$ cat config.mk
export PLATFORM = asap7
export DESIGN_NAME = vec_cache_write_arbiter
export DESIGN_NICKNAME = d
export VERILOG_FILES = /design/src/rtl/vec_cache_write_arbiter_pkg.sv /design/src/rtl/vec_cache_write_arbiter_rr_picker.sv /design/src/rtl/vec_cache_write_arbiter.sv
export SDC_FILE = /design/constraint.sdc
export NUM_CORES = 1
export LEC_CHECK = 0
export ABC_AREA = 1
export BUFFER_PORTS_ARGS = -buffer_cell BUFx2_ASAP7_75t_R
export CAP_MARGIN = 20
export CORE_UTILIZATION = 50
export CORNER = WC
export CTS_BUF_LIST = BUFx16f_ASAP7_75t_R
export CTS_CLUSTER_SIZE = 30
export DETAILED_ROUTE_END_ITERATION = 7
export PLACE_DENSITY = 0.82
export SLEW_MARGIN = 20
export SYNTH_ARGS = -nofsm -noshare
export SYNTH_HDL_FRONTEND = slang
export SYNTH_HIERARCHICAL = 1
export SYNTH_MINIMUM_KEEP_SIZE = 0
export SYNTH_SLANG_ARGS = --single-unit
$ cat constraint.sdc
# times in ps, capacitances in fF
create_clock -name clock -period 895 [get_ports clock]
set_input_delay 44.75 -clock clock [delete_from_list [all_inputs] [get_ports clock]]
set_output_delay 44.75 -clock clock [all_outputs]
set_load 3 [all_outputs]
$ cat src/rtl/vec_cache_write_arbiter_pkg.sv
// vec_cache_write_arbiter_pkg: shared vector cache op encodings, lane width and arbiter state type.
package vec_cache_write_arbiter_pkg;
  localparam int VEC_LANE_BITS = 32;
  typedef enum logic [1:0] {
    VEC_DATA_WRITE_DISABLE = 2'd0,
    VEC_DATA_WRITE_VEC     = 2'd1,
    VEC_DATA_WRITE_SCALAR  = 2'd2
  } VecDataWriteOp_t;
  typedef enum logic [1:0] {
    VEC_DATA_READ_DISABLE = 2'd0,
    VEC_DATA_READ_VEC     = 2'd1,
    VEC_DATA_READ_SCALAR  = 2'd2
  } VecDataReadOp_t;
  typedef enum logic {
    VEC_ARB_IDLE  = 1'b0,
    VEC_ARB_BURST = 1'b1
  } VecArbState_t;
  function automatic logic vec_write_op_ok(input VecDataWriteOp_t op);
    return op == VEC_DATA_WRITE_VEC || op == VEC_DATA_WRITE_SCALAR;
  endfunction
endpackage

$ cat src/rtl/vec_cache_write_arbiter_rr_picker.sv
// vec_rr_picker: combinational first-valid-at-or-after-pointer picker with wrap.
module vec_rr_picker #(
  parameter int NUM_REQ = 2,
  localparam int IW = NUM_REQ > 1 ? $clog2(NUM_REQ) : 1
) (
  input  logic [NUM_REQ-1:0] valid,
  input  logic [IW-1:0]      ptr,
  output logic               found,
  output logic [IW-1:0]      idx
);
  always_comb begin
    found = |valid;
    idx = '0;
    for (int j = NUM_REQ - 1; j >= 0; j--) if (valid[j]) idx = IW'(j);
    // a valid requester at or above the pointer overrides the wrapped one
    for (int j = NUM_REQ - 1; j >= 0; j--) if (valid[j] && j >= int'(ptr)) idx = IW'(j);
  end
endmodule

$ cat src/rtl/vec_cache_write_arbiter.sv
// vec_cache_write_arbiter: round-robin burst arbiter for the vector cache write port, one register stage.
// Optional VEC_ARB_PRIO0_EN gives requester 0 strict priority whenever the arbiter is idle.
module vec_cache_write_arbiter
  import vec_cache_write_arbiter_pkg::*;
#(
  parameter int NUM_REQ = 2,
  parameter int WIDTH   = 4,
  parameter int DEPTH   = 4,
  parameter int MAX_LEN = 4,
  localparam int IW = NUM_REQ > 1 ? $clog2(NUM_REQ) : 1,
  localparam int AW = DEPTH > 1 ? $clog2(DEPTH) : 1,
  localparam int LW = MAX_LEN > 1 ? $clog2(MAX_LEN) : 1,
  localparam int PW = WIDTH > 1 ? $clog2(WIDTH) : 1
) (
  input  logic                                             clock,
  input  logic                                             reset,
  input  logic [NUM_REQ-1:0]                               req_valid,
  input  VecDataWriteOp_t [NUM_REQ-1:0]                    req_op,
  input  logic [NUM_REQ-1:0][AW-1:0]                       req_addr,
  input  logic [NUM_REQ-1:0][PW-1:0]                       req_param,
  input  logic [NUM_REQ-1:0][LW-1:0]                       req_len,
  input  logic [NUM_REQ-1:0][WIDTH-1:0][VEC_LANE_BITS-1:0] req_data,
  output logic [NUM_REQ-1:0]                               req_ready,
  output VecDataWriteOp_t                                  write_op,
  output logic [AW-1:0]                                    write_addr,
  output logic [PW-1:0]                                    write_param,
  output logic [WIDTH-1:0][VEC_LANE_BITS-1:0]              data_in,
  output logic [IW-1:0]                                    grant_id,
  output logic                                             busy
);
  VecArbState_t state_q, state_d;
  VecDataWriteOp_t write_op_q, write_op_d, op;
  logic [IW-1:0] owner_q, owner_d, rr_ptr_q, rr_ptr_d, grant_id_q, grant_id_d;
  logic [IW-1:0] pick_id, win_id, sel;
  logic [LW-1:0] beats_left_q, beats_left_d;
  logic [AW-1:0] next_addr_q, next_addr_d, write_addr_q, write_addr_d, addr;
  logic [PW-1:0] write_param_q, write_param_d;
  logic [WIDTH-1:0][VEC_LANE_BITS-1:0] data_in_q, data_in_d;
  logic pick_found, win_found, accept, adv;

  function automatic logic [AW-1:0] addr_inc(input logic [AW-1:0] a);
    return (a == AW'(DEPTH - 1)) ? '0 : a + 1'b1;
  endfunction

  function automatic logic [IW-1:0] req_inc(input logic [IW-1:0] r);
    return (r == IW'(NUM_REQ - 1)) ? '0 : r + 1'b1;
  endfunction

  vec_rr_picker #(.NUM_REQ(NUM_REQ)) u_pick (
    .valid(req_valid),
    .ptr  (rr_ptr_q),
    .found(pick_found),
    .idx  (pick_id)
  );

`ifdef VEC_ARB_PRIO0_EN
  assign win_found = req_valid[0] | pick_found;
  assign win_id    = req_valid[0] ? '0 : pick_id;
  assign adv       = sel != '0;
`else
  assign win_found = pick_found;
  assign win_id    = pick_id;
  assign adv       = 1'b1;
`endif

  assign sel    = (state_q == VEC_ARB_BURST) ? owner_q : win_id;
  assign accept = (state_q == VEC_ARB_BURST) ? req_valid[sel] : win_found;
  assign addr   = (state_q == VEC_ARB_BURST) ? next_addr_q : req_addr[sel];
  assign op     = req_op[sel];

  always_comb begin
    state_d = state_q;
    owner_d = owner_q;
    beats_left_d = beats_left_q;
    next_addr_d = next_addr_q;
    rr_ptr_d = rr_ptr_q;
    grant_id_d = grant_id_q;
    write_op_d = VEC_DATA_WRITE_DISABLE;
    write_addr_d = write_addr_q;
    write_param_d = write_param_q;
    data_in_d = data_in_q;
    req_ready = '0;
    req_ready[sel] = accept;
    if (accept) begin
      grant_id_d = sel;
      next_addr_d = addr_inc(addr);
      // unsupported ops still consume their beat but leave the cache inputs untouched
      if (vec_write_op_ok(op)) begin
        write_op_d = op;
        write_addr_d = addr;
        write_param_d = req_param[sel];
        data_in_d = req_data[sel];
      end
      if (state_q == VEC_ARB_IDLE && req_len[sel] != '0) begin
        state_d = VEC_ARB_BURST;
        owner_d = sel;
        beats_left_d = req_len[sel];
      end else if (state_q == VEC_ARB_IDLE || beats_left_q == LW'(1)) begin
        state_d = VEC_ARB_IDLE;
        rr_ptr_d = adv ? req_inc(sel) : rr_ptr_q;
      end else begin
        beats_left_d = beats_left_q - 1'b1;
      end
    end
  end

  always_ff @(posedge clock or posedge reset) begin
    if (reset) begin
      state_q <= VEC_ARB_IDLE;
      owner_q <= '0;
      beats_left_q <= '0;
      next_addr_q <= '0;
      rr_ptr_q <= '0;
      grant_id_q <= '0;
      write_op_q <= VEC_DATA_WRITE_DISABLE;
      write_addr_q <= '0;
      write_param_q <= '0;
      data_in_q <= '0;
    end else begin
      state_q <= state_d;
      owner_q <= owner_d;
      beats_left_q <= beats_left_d;
      next_addr_q <= next_addr_d;
      rr_ptr_q <= rr_ptr_d;
      grant_id_q <= grant_id_d;
      write_op_q <= write_op_d;
      write_addr_q <= write_addr_d;
      write_param_q <= write_param_d;
      data_in_q <= data_in_d;
    end
  end

  assign write_op    = write_op_q;
  assign write_addr  = write_addr_q;
  assign write_param = write_param_q;
  assign data_in     = data_in_q;
  assign grant_id    = grant_id_q;
  assign busy        = state_q == VEC_ARB_BURST;
endmodule

==> results of run 1 <==
## routing by layer
metal | global-route usage, % | share of wire, %
M2 | 26.4 | 32
M3 | 22.9 | 46
M7 | 0 | 0
M5 | 4.38 | 5.8
M4 | 6.77 | 17
M6 | 0 | 0
## final cells by class
class / instances / area share, %
multi-input combinational: 731 / 37.0
sequential: 142 / 30.7
timing repair buffer: 437 / 19.1
inverter: 156 / 3.94
tie: 142 / 3.54
clock buffer: 17 / 3.11
tap: 118 / 1.96
clock inverter: 15 / 0.698
## cell usage in the layout (no fill, tap or decap)
cell type / Yosys / final
OR2x2: 2 / 2
BUFx3: 1 / 6
INVx3: 0 / 2
INVx2: 3 / 4
BUFx5: 1 / 6
INVx6: 0 / 2
AND3x1: 130 / 130
OAI21x1: 10 / 10
INVx4: 0 / 5
BUFx2: 53 / 416
BUFx6f: 11 / 4
NAND2x1: 411 / 411
TIEHIx1: 1 / 142
OAI22x1: 1 / 1
NAND3x1: 1 / 1
OA21x2: 3 / 3
AOI21x1: 17 / 17
AO21x1: 138 / 138
INVx5: 0 / 3
AND2x2: 2 / 2
INVx1: 153 / 155
BUFx4f: 8 / 1
NOR2x1: 15 / 15
BUFx16f: 0 / 21
XNOR2x2: 1 / 1
DFFASRHQNx1: 142 / 142
## worst max-delay path: stages (launching register included)
cell         delay, ps
DFFASRHQNx1        149
INVx2               52
NAND2x1             68
BUFx5               64
BUFx16f             38
BUFx16f             52
BUFx2              127
AND3x1              71
AO21x1              32
NAND2x1             18
NAND2x1             24
## power breakdown
group / internal [mW] / total, mW / leakage (nW) / switching [mW]
combinational: 0.294 / 0.774 / 1080 / 0.479
sequential: 0.279 / 0.304 / 357 / 0.0248
clock: 0.107 / 0.177 / 139 / 0.0693
## cells by family (layout without fill, tap and decap cells)
| logic type | count (synthesis) | after routing | share of synthesized area, % |
|---|---|---|---|
| compound gates | 169 | 169 | 11.8 |
| buf+inv | 230 | 625 | 10.2 |
| flops | 142 | 142 | 40.7 |
| xor+xnor | 1 | 1 | 0.121 |
| simple gates | 561 | 561 | 37.1 |
| other cells | 1 | 142 | 0.0331 |
## registers in the layout, summed over array words and instances (netlist names)
register	cells
rr_ptr_q	1
busy	1
write_op	2
owner_q	1
grant_id	1
write_addr	2
beats_left_q	2
write_param	2
data_in	128
next_addr_q	2
## synthesized netlist by cell type (all sizes together), types with 2 or more instances
library cell / n / area, sq um
AND3: 130 / 11.4
AOI21: 17 / 1.98
AO21: 138 / 12.1
OR2: 2 / 0.175
OAI21: 10 / 1.17
BUF: 74 / 6.60
DFFASRHQN: 142 / 53.8
AND2: 2 / 0.175
INV: 156 / 6.87
OA21: 3 / 0.306
NOR2: 15 / 1.31
NAND2: 411 / 36.0
## final timing paths
| check | from | end | cells past startpoint |
|---|---|---|---|
| worst max register to register | busy$_DFFE_PP0P_ | data_in[29]$_DFFE_PP0P_ | 10 |
| worst min register to register | owner_q$_DFFE_PP0P_ | owner_q$_DFFE_PP0P_ | 1 |
| worst min-delay path | reset | data_in[9]$_DFFE_PP0P_ | 2 |
| max in group asynchronous | reset | data_in[118]$_DFFE_PP0P_ | 4 |
| worst max-delay path | busy$_DFFE_PP0P_ | data_in[29]$_DFFE_PP0P_ | 10 |
| min in group clock | req_data[180] | data_in[52]$_DFFE_PP0P_ | 4 |
## per-stage QoR
stage	util, %	instance area (sq um)	instances	total power [mW]	hold WS (ps)
floorplan	-	138	1245	0.937	86.2
global placement	64.8	167	1719	1.07	91.4
detailed placement	65.0	168	1722	1.08	95.3
CTS	67.5	174	1754	1.26	19.6
global route	68.0	176	1758	1.31	18.8
finish	68.0	176	1758	1.26	13.7
==> key figures, run 1 <==
Timing
  – Maximum clock skew at final layout: 7.39 ps
  – Final setup viols: 0
  – Max frequency: 1260 MHz
  – Max_slew headroom: 20.6%
  – Final Hold Fails: 0
  – PnR worst setup slack: 103 ps
  – Worst-Margin Slew: 254 ps
  – Total negative slack: 0 ps
  – RSZ-0062 raised after global routing: no
  – Max Slew Vio Count: 0
  – Period Utilization, post-route: 88.5%
  – Min cycle time layout: 792 ps

Pwr
  – PD cells: 7150 mW/mm^2
  – Peak supply drop: 4.15 mV
  – Leak: 1570 nW

Layout
  – ANT cells: 0
  – Nets: 1,903
  – Area Overhead vs Synth: 32.7%
  – Share of cells above drive strength 1: 29.1%
  – Area taken by flip-flops and latches: 53.8 sq um
  – Area of the multi-input gates: 65.0 sq um
  – Fillcell total: 1,462

Clock network
  – CTS H-tree depth: 4
  – Post-CTS setup buffers: 0
  – Maximum clock path buffer count: 2
  – Hold Buf Count CTS: 0
  – CTS Buf Count: 17
  – TritonCTS clock tree: done
  – Sink Count: 142
  – Post-CTS sizing: 0
  – CTS root buffer: BUFx16f
  – Clk Latency, worst-skew pair: 83 ps
  – Clock-pin transition on the worst setup and hold timing paths: 17 ps

Routing
  – Routed Antenna Nets: 0
  – M3 Routed Length: 1.56 mm
  – WL per Instance: 1.94 microns
  – Detailed Route Iter0 Violations: 221
  – M2 Routed Length: 1.09 mm
  – Vias per inst: 6.33
  – First drt pass iteration count: 4
  – M4 WL: 564 microns
  – WL final: 3.42 mm
  – DRC Markers: 0
  – Via count: 11,121

Placed design
  – # port buffers: 413
  – HPWL after detailed placement: 2.62 mm
  – Pre-CTS setup slack: 150 ps
  – Placer congestion estimate: 0.579

Global route
  – GR Overflow Total: 0
  – Overall global routing resource usage: 12.2%
  – First-pass GRT wire length: 5.32 mm
  – Largest net degree at the start of global routing: 98
  – Vias in the first global route: 10,365

Floorplanning
  – Chip Height: 18.3 microns
  – Die W: 18.3 microns
  – IO Pins: 414
  – Core area: 258 sq um
  – Initial Utilization: 51.3%
  – Std-Cell Rows: 59
  – Die area: 334 sq um

Critical path
  – Worst Path Required: 941 ps
  – Startpoint Class: register
  – R2R setup slack: 103 ps
  – Crit Path Max Fanout: 46
  – CP arrival: 838 ps
  – Crit Path Class: reg2reg
  – Worst setup EP type: register

Logic synthesis
  – Synth Register Bits: 142
  – Mapped Avg Cell Area: 0.120 sq um
  – Asr flop ratio synth: 100%
  – Yosys warning count: 33
  – Sequential cell area fraction in the yosys report: 40.7%
  – Cell area after synthesis: 132 sq um
  – Top_reg_cell synth: DFFASRHQNx1
  – Synth cell types: 21
  – Post-synthesis cell count: 1,104

Min path
  – Worst hold path class: in2async

Flow run
  – Max Cap Viol: 0

Run status
  – Status: finished, final reports clean
(Power assumes the default switching activity.)
==> inputs of run 2 (changes only) <==
- CORE_ASPECT_RATIO: default -> 0.7
==> run 2 against run 1 <==
  * Cell count down 0.91%
  * Flip-flop and latch count did not move
  * Worst setup slack better by 57 ps
  * Via count increased by 0.26%
  * Largest cell class unchanged
==> key figures, run 2 (synthesized netlist as in run 1, its figures left out) <==
Run status
  – Status: finished, final reports clean

Critical path
  – Worst setup EP type: register
  – Top delay family on crit path: buffers and inverters
  – Startpoint Class: register
  – Crit Path Class: reg2reg
  – CP bufs+invs: 6 (+1)
  – CP most frequent cell: NAND2x1
  – Worst Path Required: 940 ps (about the same)
  – Crit Path Max Fanout: 53 (+15%)
  – Slowest-stage cell, CP: DFFASRHQNx1
  – Crit-path cells: INVx2 > NAND2x1 > BUFx3 > BUFx12 > NAND2x1 > BUFx6f > BUFx16f > BUFx16f > AO21x1 > NAND2x1 > NAND2x1
  – Delay of the slowest critical-path stage: 151 ps (about the same)
  – CP arrival: 780 ps (-57 ps)

Layout
  – Area Overhead vs Synth: 33.5%
  – Max reg flops: 128 (unchanged)
  – Commonest cells after routing, fill and taps aside: 417 x BUFx2, 411 x NAND2x1, 152 x INVx1
  – ANT cells: 0 (unchanged)
  – Commonest non-fill, non-tap cell in the layout: BUFx2
  – Fillcell total: 1,486 (+1.6%)
  – Share of cells above drive strength 1: 29.4% (+0.27 points)
  – Nets: 1,905 (+0.11%)

Floorplanning
  – Core area: 262 sq um (+1.4%)
  – IO Pins: 414 (unchanged)
  – Std-Cell Rows: 50 (-15%)
  – Initial Utilization: 50.6% (-0.71 points)
  – Chip Height: 15.6 microns (-15%)
  – Die area: 335 sq um (+0.31%)
  – Die W: 21.4 microns (+17%)

Timing
  – Period Utilization, post-route: 82.1% (-6.4 points)
  – Final setup viols: 0 (unchanged)
  – Final Hold Fails: 0 (unchanged)
  – Max_slew headroom: 20.8% (+0.27 points)
  – Min cycle time layout: 735 ps (-57.0 ps)
  – Maximum clock skew at final layout: 6.74 ps (-0.653 ps)
  – RSZ-0062 raised after global routing: no
  – Worst-Margin Slew: 253 ps (-0.851 ps)
  – Max frequency: 1360 MHz (+7.8%)
  – Total negative slack: 0 ps (unchanged)
  – Max Slew Vio Count: 0 (unchanged)

Clock network
  – Maximum clock path buffer count: 2 (unchanged)
  – Post-CTS setup buffers: 0 (unchanged)
  – Clock-pin transition on the worst setup and hold timing paths: 17 ps (about the same)
  – TritonCTS clock tree: done
  – Clk Latency, worst-skew pair: 82 ps (about the same)
  – CTS Buf Count: 17 (unchanged)
  – CTS H-tree depth: 4 (unchanged)
  – Post-CTS sizing: 0 (unchanged)
  – Sink Count: 142 (unchanged)
  – Hold Buf Count CTS: 0 (unchanged)
  – CTS root buffer: BUFx16f

Pwr
  – Part of the power in registers: 24.1% (about the same)
  – Total power: 1.26 mW (+0.55%)
  – Leak: 1620 nW (+2.7%)
  – Combinational power share: 62.0% (+0.3 points)
  – Psw: 0.573 mW (about the same)
  – Int Power: 0.688 mW (+1.1%)
  – Clk network pwr share: 13.9% (-0.2 points)
  – Peak supply drop: 2.72 mV (-35%)
  – Switching share of total power: 45.4% (-0.29 points)
  – PD cells: 7150 mW/mm^2 (about the same)

Global route
  – Overall global routing resource usage: 12.0% (-0.18 points)
  – Vias in the first global route: 10,440 (+0.72%)
  – Largest net degree at the start of global routing: 133 (+36%)
  – First-pass GRT wire length: 5.19 mm (-2.4%)
  – GR Overflow Total: 0 (unchanged)

Routing
  – Routed Antenna Nets: 0 (unchanged)
  – First drt pass iteration count: 4 (unchanged)
  – WL final: 3.37 mm (-1.3%)
  – Via count: 11,150 (+0.26%)
  – DRC Markers: 0 (unchanged)
  – Vias per inst: 6.40 (+1.2%)
  – WL per Instance: 1.94 microns (-0.38%)
  – Detailed Route Iter0 Violations: 230 (+4.1%)

Placed design
  – Placer congestion estimate: 0.576 (-0.54%)
  – # port buffers: 413 (unchanged)
  – HPWL after detailed placement: 2.51 mm (-4.2%)

Flow run
  – Max Cap Viol: 0 (unchanged)

Min path
  – Worst hold path class: in2async
-- run 2: layout make-up --
class / count / area (sq um) / share of cell area, %
multi-input cells: 731 / 65.0 / 36.8
inverters: 156 / 6.91 / 3.91
repair buffers: 439 / 35.1 / 19.9
clock buffers: 17 / 5.45 / 3.09
well taps: 100 / 2.92 / 1.65
flip-flops and latches: 142 / 53.8 / 30.5
tie cells: 142 / 6.21 / 3.52
clock inverters: 15 / 1.18 / 0.669
-- run 2: worst register-to-register path: stages, from the launching register on --
cell and delay [ps]:
DFFASRHQNx1 151, INVx2 54, NAND2x1 56, BUFx3 64
BUFx12 60, NAND2x1 35, BUFx6f 36, BUFx16f 34
BUFx16f 82, AO21x1 77, NAND2x1 17, NAND2x1 33
-- run 2: per-layer routing --
| metal | track usage (%) | wire [microns] | up-vias |
|---|---|---|---|
| M7 | 0 | 0 | - |
| M6 | 0 | 0 | 0 |
| M2 | 26.8 | 1120 | 5729 |
| M1 | - | - | 4301 |
| M3 | 21.8 | 1470 | 884 |
| M5 | 3.97 | 202 | 2 |
| M4 | 7.22 | 572 | 234 |
-- run 2: final timing paths --
check | from | end | slack, ps | cells past startpoint
min reg2reg | owner_q$_DFFE_PP0P_ | owner_q$_DFFE_PP0P_ | 92 | 1
max | busy$_DFFE_PP0P_ | data_in[1]$_DFFE_PP0P_ | 160 | 11
max in group asynchronous | reset | next_addr_q[1]$_DFFE_PP0P_ | 595 | 8
min in group clock | req_data[251] | data_in[123]$_DFFE_PP0P_ | 25 | 4
min | reset | data_in[14]$_DFFE_PP0P_ | 7 | 3
max reg2reg | busy$_DFFE_PP0P_ | data_in[1]$_DFFE_PP0P_ | 160 | 11
-- run 2: per-stage QoR --
step	setup slack (ps)	instances	hold slack [ps]	area, sq um	utilization (%)
6_report	160	1742	6.66	177	67.5
5_1_grt	155	1742	5.83	177	67.5
4_1_cts	107	1731	21.2	174	66.3
3_5_place_dp	132	1699	91.9	167	63.8
3_3_place_gp	160	1697	93.1	166	63.6
2_1_floorplan	173	1245	86.2	138	-
-- run 2: power by group through the flow --
stage	clock network, mW	logic [mW]	registers [mW]
finish	0.176	0.782	0.304
CTS	0.177	0.771	0.305
floorplan	0	0.633	0.304
global route	0.182	0.821	0.308
global placement	0	0.757	0.306
detailed placement	0	0.767	0.307
==> inputs of run 3 (changes only) <==
- CORE_UTILIZATION: 50 -> 46
- PLACE_DENSITY: 0.82 -> 0.79
- clock period: 895 -> 640 ps (I/O delays scaled with it)
==> run 3 against run 2 <==
  * Hold slack improved by 5.3 ps
  * Worst setup slack got worse by 130 ps
  * Non-clock buffer count increased by 11
  * Combinational power increased by 39%
  * Core utilization decreased by 5.4 points
  * Via count increased by 0.62%
  * Cell area decreased by 0.26%
==> key figures, run 3 (synthesized netlist as in run 1, its figures left out) <==
Routing
  – WL final: 3.38 mm (+0.18%)
  – DRC Markers: 0 (unchanged)
  – Via count: 11,219 (+0.62%)
  – Vias per inst: 6.39 (-0.24%)
  – Detailed Route Iter0 Violations: 222 (-3.5%)
  – WL per Instance: 1.92 microns (-0.68%)
  – First drt pass iteration count: 6 (+2)
  – Routed Antenna Nets: 0 (unchanged)

Clock network
  – Clk Latency, worst-skew pair: 82 ps (about the same)
  – CTS Buf Count: 17 (unchanged)
  – TritonCTS clock tree: done
  – Clock-pin transition on the worst setup and hold timing paths: 17 ps (about the same)
  – CTS root buffer: BUFx16f
  – Post-CTS sizing: 0 (unchanged)
  – Maximum clock path buffer count: 2 (unchanged)
  – CTS H-tree depth: 4 (unchanged)
  – Sink Count: 142 (unchanged)

Floorplanning
  – Core area: 284 sq um (+8.3%)
  – Chip Height: 16.2 microns (+3.7%)
  – Die W: 22.3 microns (+3.9%)
  – Initial Utilization: 46.7% (-3.9 points)
  – IO Pins: 414 (unchanged)
  – Die area: 361 sq um (+7.7%)
  – Std-Cell Rows: 52 (+4.0%)

Pwr
  – Leak: 1590 nW (-1.6%)
  – Peak supply drop: 3.20 mV (+18%)
  – PD cells: 9980 mW/mm^2 (+40%)

Critical path
  – CP arrival: 574 ps (-206 ps)
  – FF-to-FF End: data_in[62]$_DFFE_PP0P_
  – Worst R2R Start: rr_ptr_q$_DFFE_PP0P_
  – Delay of the slowest critical-path stage: 83 ps (-68 ps)
  – R2R setup slack: 37 ps (-123 ps)
  – Crit Path Max Fanout: 77 (+45%)
  – FF-to-FF path depth: 11 (unchanged)
  – Worst setup EP type: primary output
  – Slowest-stage cell, CP: DFFASRHQNx1
  – Crit-path cells: INVx1 > INVx1 > AOI21x1 > NAND2x1 > BUFx2 > NAND2x1 > BUFx6f > NOR2x1 > BUFx2
  – Launch point of the worst path: rr_ptr_q$_DFFE_PP0P_
  – Startpoint Class: register
  – Crit Path Class: reg2out
  – Worst Path Required: 608 ps (-332 ps)

Timing
  – Final setup viols: 0 (unchanged)
  – RSZ-0062 raised after global routing: no
  – Max_slew headroom: 36.0% (+15 points)
  – Min cycle time layout: 606 ps
  – Max frequency: 1650 MHz
  – Worst Hold Margin: 12.0 ps (+5.32 ps)
  – Max Slew Vio Count: 0 (unchanged)
  – Maximum clock skew at final layout: 6.87 ps (+0.128 ps)
  – Worst-Margin Slew: 205 ps (-48.6 ps)
  – Total negative slack: 0 ps (unchanged)
  – Period Utilization, post-route: 94.7%
  – Final Hold Fails: 0 (unchanged)

Layout
  – Commonest cells after routing, fill and taps aside: 426 x BUFx2, 411 x NAND2x1, 155 x INVx1
  – Area Overhead vs Synth: 33.1%
  – Max reg flops: 128 (unchanged)
  – Utilization after layout: 62.1% (-5.4 points)
  – ANT cells: 0 (unchanged)
  – Nets: 1,916 (+0.58%)
  – Share of cells above drive strength 1: 29.7% (+0.29 points)
  – Fin area: 176 sq um (-0.26%)
  – Commonest non-fill, non-tap cell in the layout: BUFx2

Global route
  – Overall global routing resource usage: 11.2% (-0.85 points)
  – Largest net degree at the start of global routing: 97 (-27%)
  – Vias in the first global route: 10,509 (+0.66%)
  – GR Overflow Total: 0 (unchanged)
  – First-pass GRT wire length: 5.24 mm (+0.83%)

Min path
  – Worst hold path class: in2reg
  – Hold EP: data_in[37]$_DFFE_PP0P_
  – Worst Hold Depth: 4
  – Worst Hold Launch: req_data[165]

Placed design
  – HPWL after detailed placement: 2.58 mm (+2.9%)
  – # port buffers: 413 (unchanged)
  – Placed Area: 168 sq um (+0.72%)
  – Placer congestion estimate: 0.561 (-2.6%)

Flow run
  – Max Cap Viol: 0 (unchanged)

Run status
  – Status: finished, final reports clean
-- run 3: cell types whose count changed in the layout (fill, tap and decap cells not counted), sizes merged --
cell	delta
BUF	+11
-- run 3: worst max-delay path, delay by kind of cell, from the launching register on --
kind            cells  cell delay (ps)
buf+inv             5              217
simple gates        3              141
flops               1               83
compound gates      1               43
-- run 3: area by class of cell --
cell class,instances,area (sq um)
inverter,156,6.94
tap,104,3.03
clock buffer,17,5.45
clock inverter,15,1.02
sequential,142,53.8
multi-input combinational,731,65.0
timing repair buffer,450,34.7
tie,142,6.21
fill,1559,107
-- run 3: per-layer routing --
layer	vias up	wire length (microns)	track usage [%]
M5	0	229	4.37
M7	-	0	0
M1	4323	-	-
M4	238	512	6.01
M2	5788	1190	25.1
M6	0	0	0
M3	870	1450	19.9
-- run 3: how the worst max path moves through the flow --
stage / endpoint / slack (ps) / cells after the start
finish: req_ready[0] / 34 / 9
global route: req_ready[0] / 2 / 9
CTS: req_ready[0] / 17 / 9
detailed placement: data_in[55]$_DFFE_PP0P_ / 41 / 11
global placement: data_in[98]$_DFFE_PP0P_ / 51 / 11
floorplan: data_in[100]$_DFFE_PP0P_ / 131 / 13
-- run 3: power by group --
group	switching, mW	internal, mW	leakage [nW]	total, mW
Sequential	0.0326	0.390	357	0.423
Combinational	0.676	0.417	1100	1.09
Clock	0.0924	0.148	134	0.241
Total	0.801	0.956	1590	1.76
-- run 3: what timing repair did --
item / CTS / global route
setup buffers: 0 / 0
hold endpoints to repair: 0 / 40
hold buffers: 0 / 2
-- run 3: per-stage QoR --
stage / setup slack [ps] / power [mW] / instances
final: 34.2 / 1.76 / 1757
after global routing: 2.45 / 1.83 / 1757
after CTS: 17.1 / 1.76 / 1750
after detailed placement: 40.5 / 1.51 / 1718
after global placement: 50.9 / 1.50 / 1718
after floorplan: 131 / 1.31 / 1245
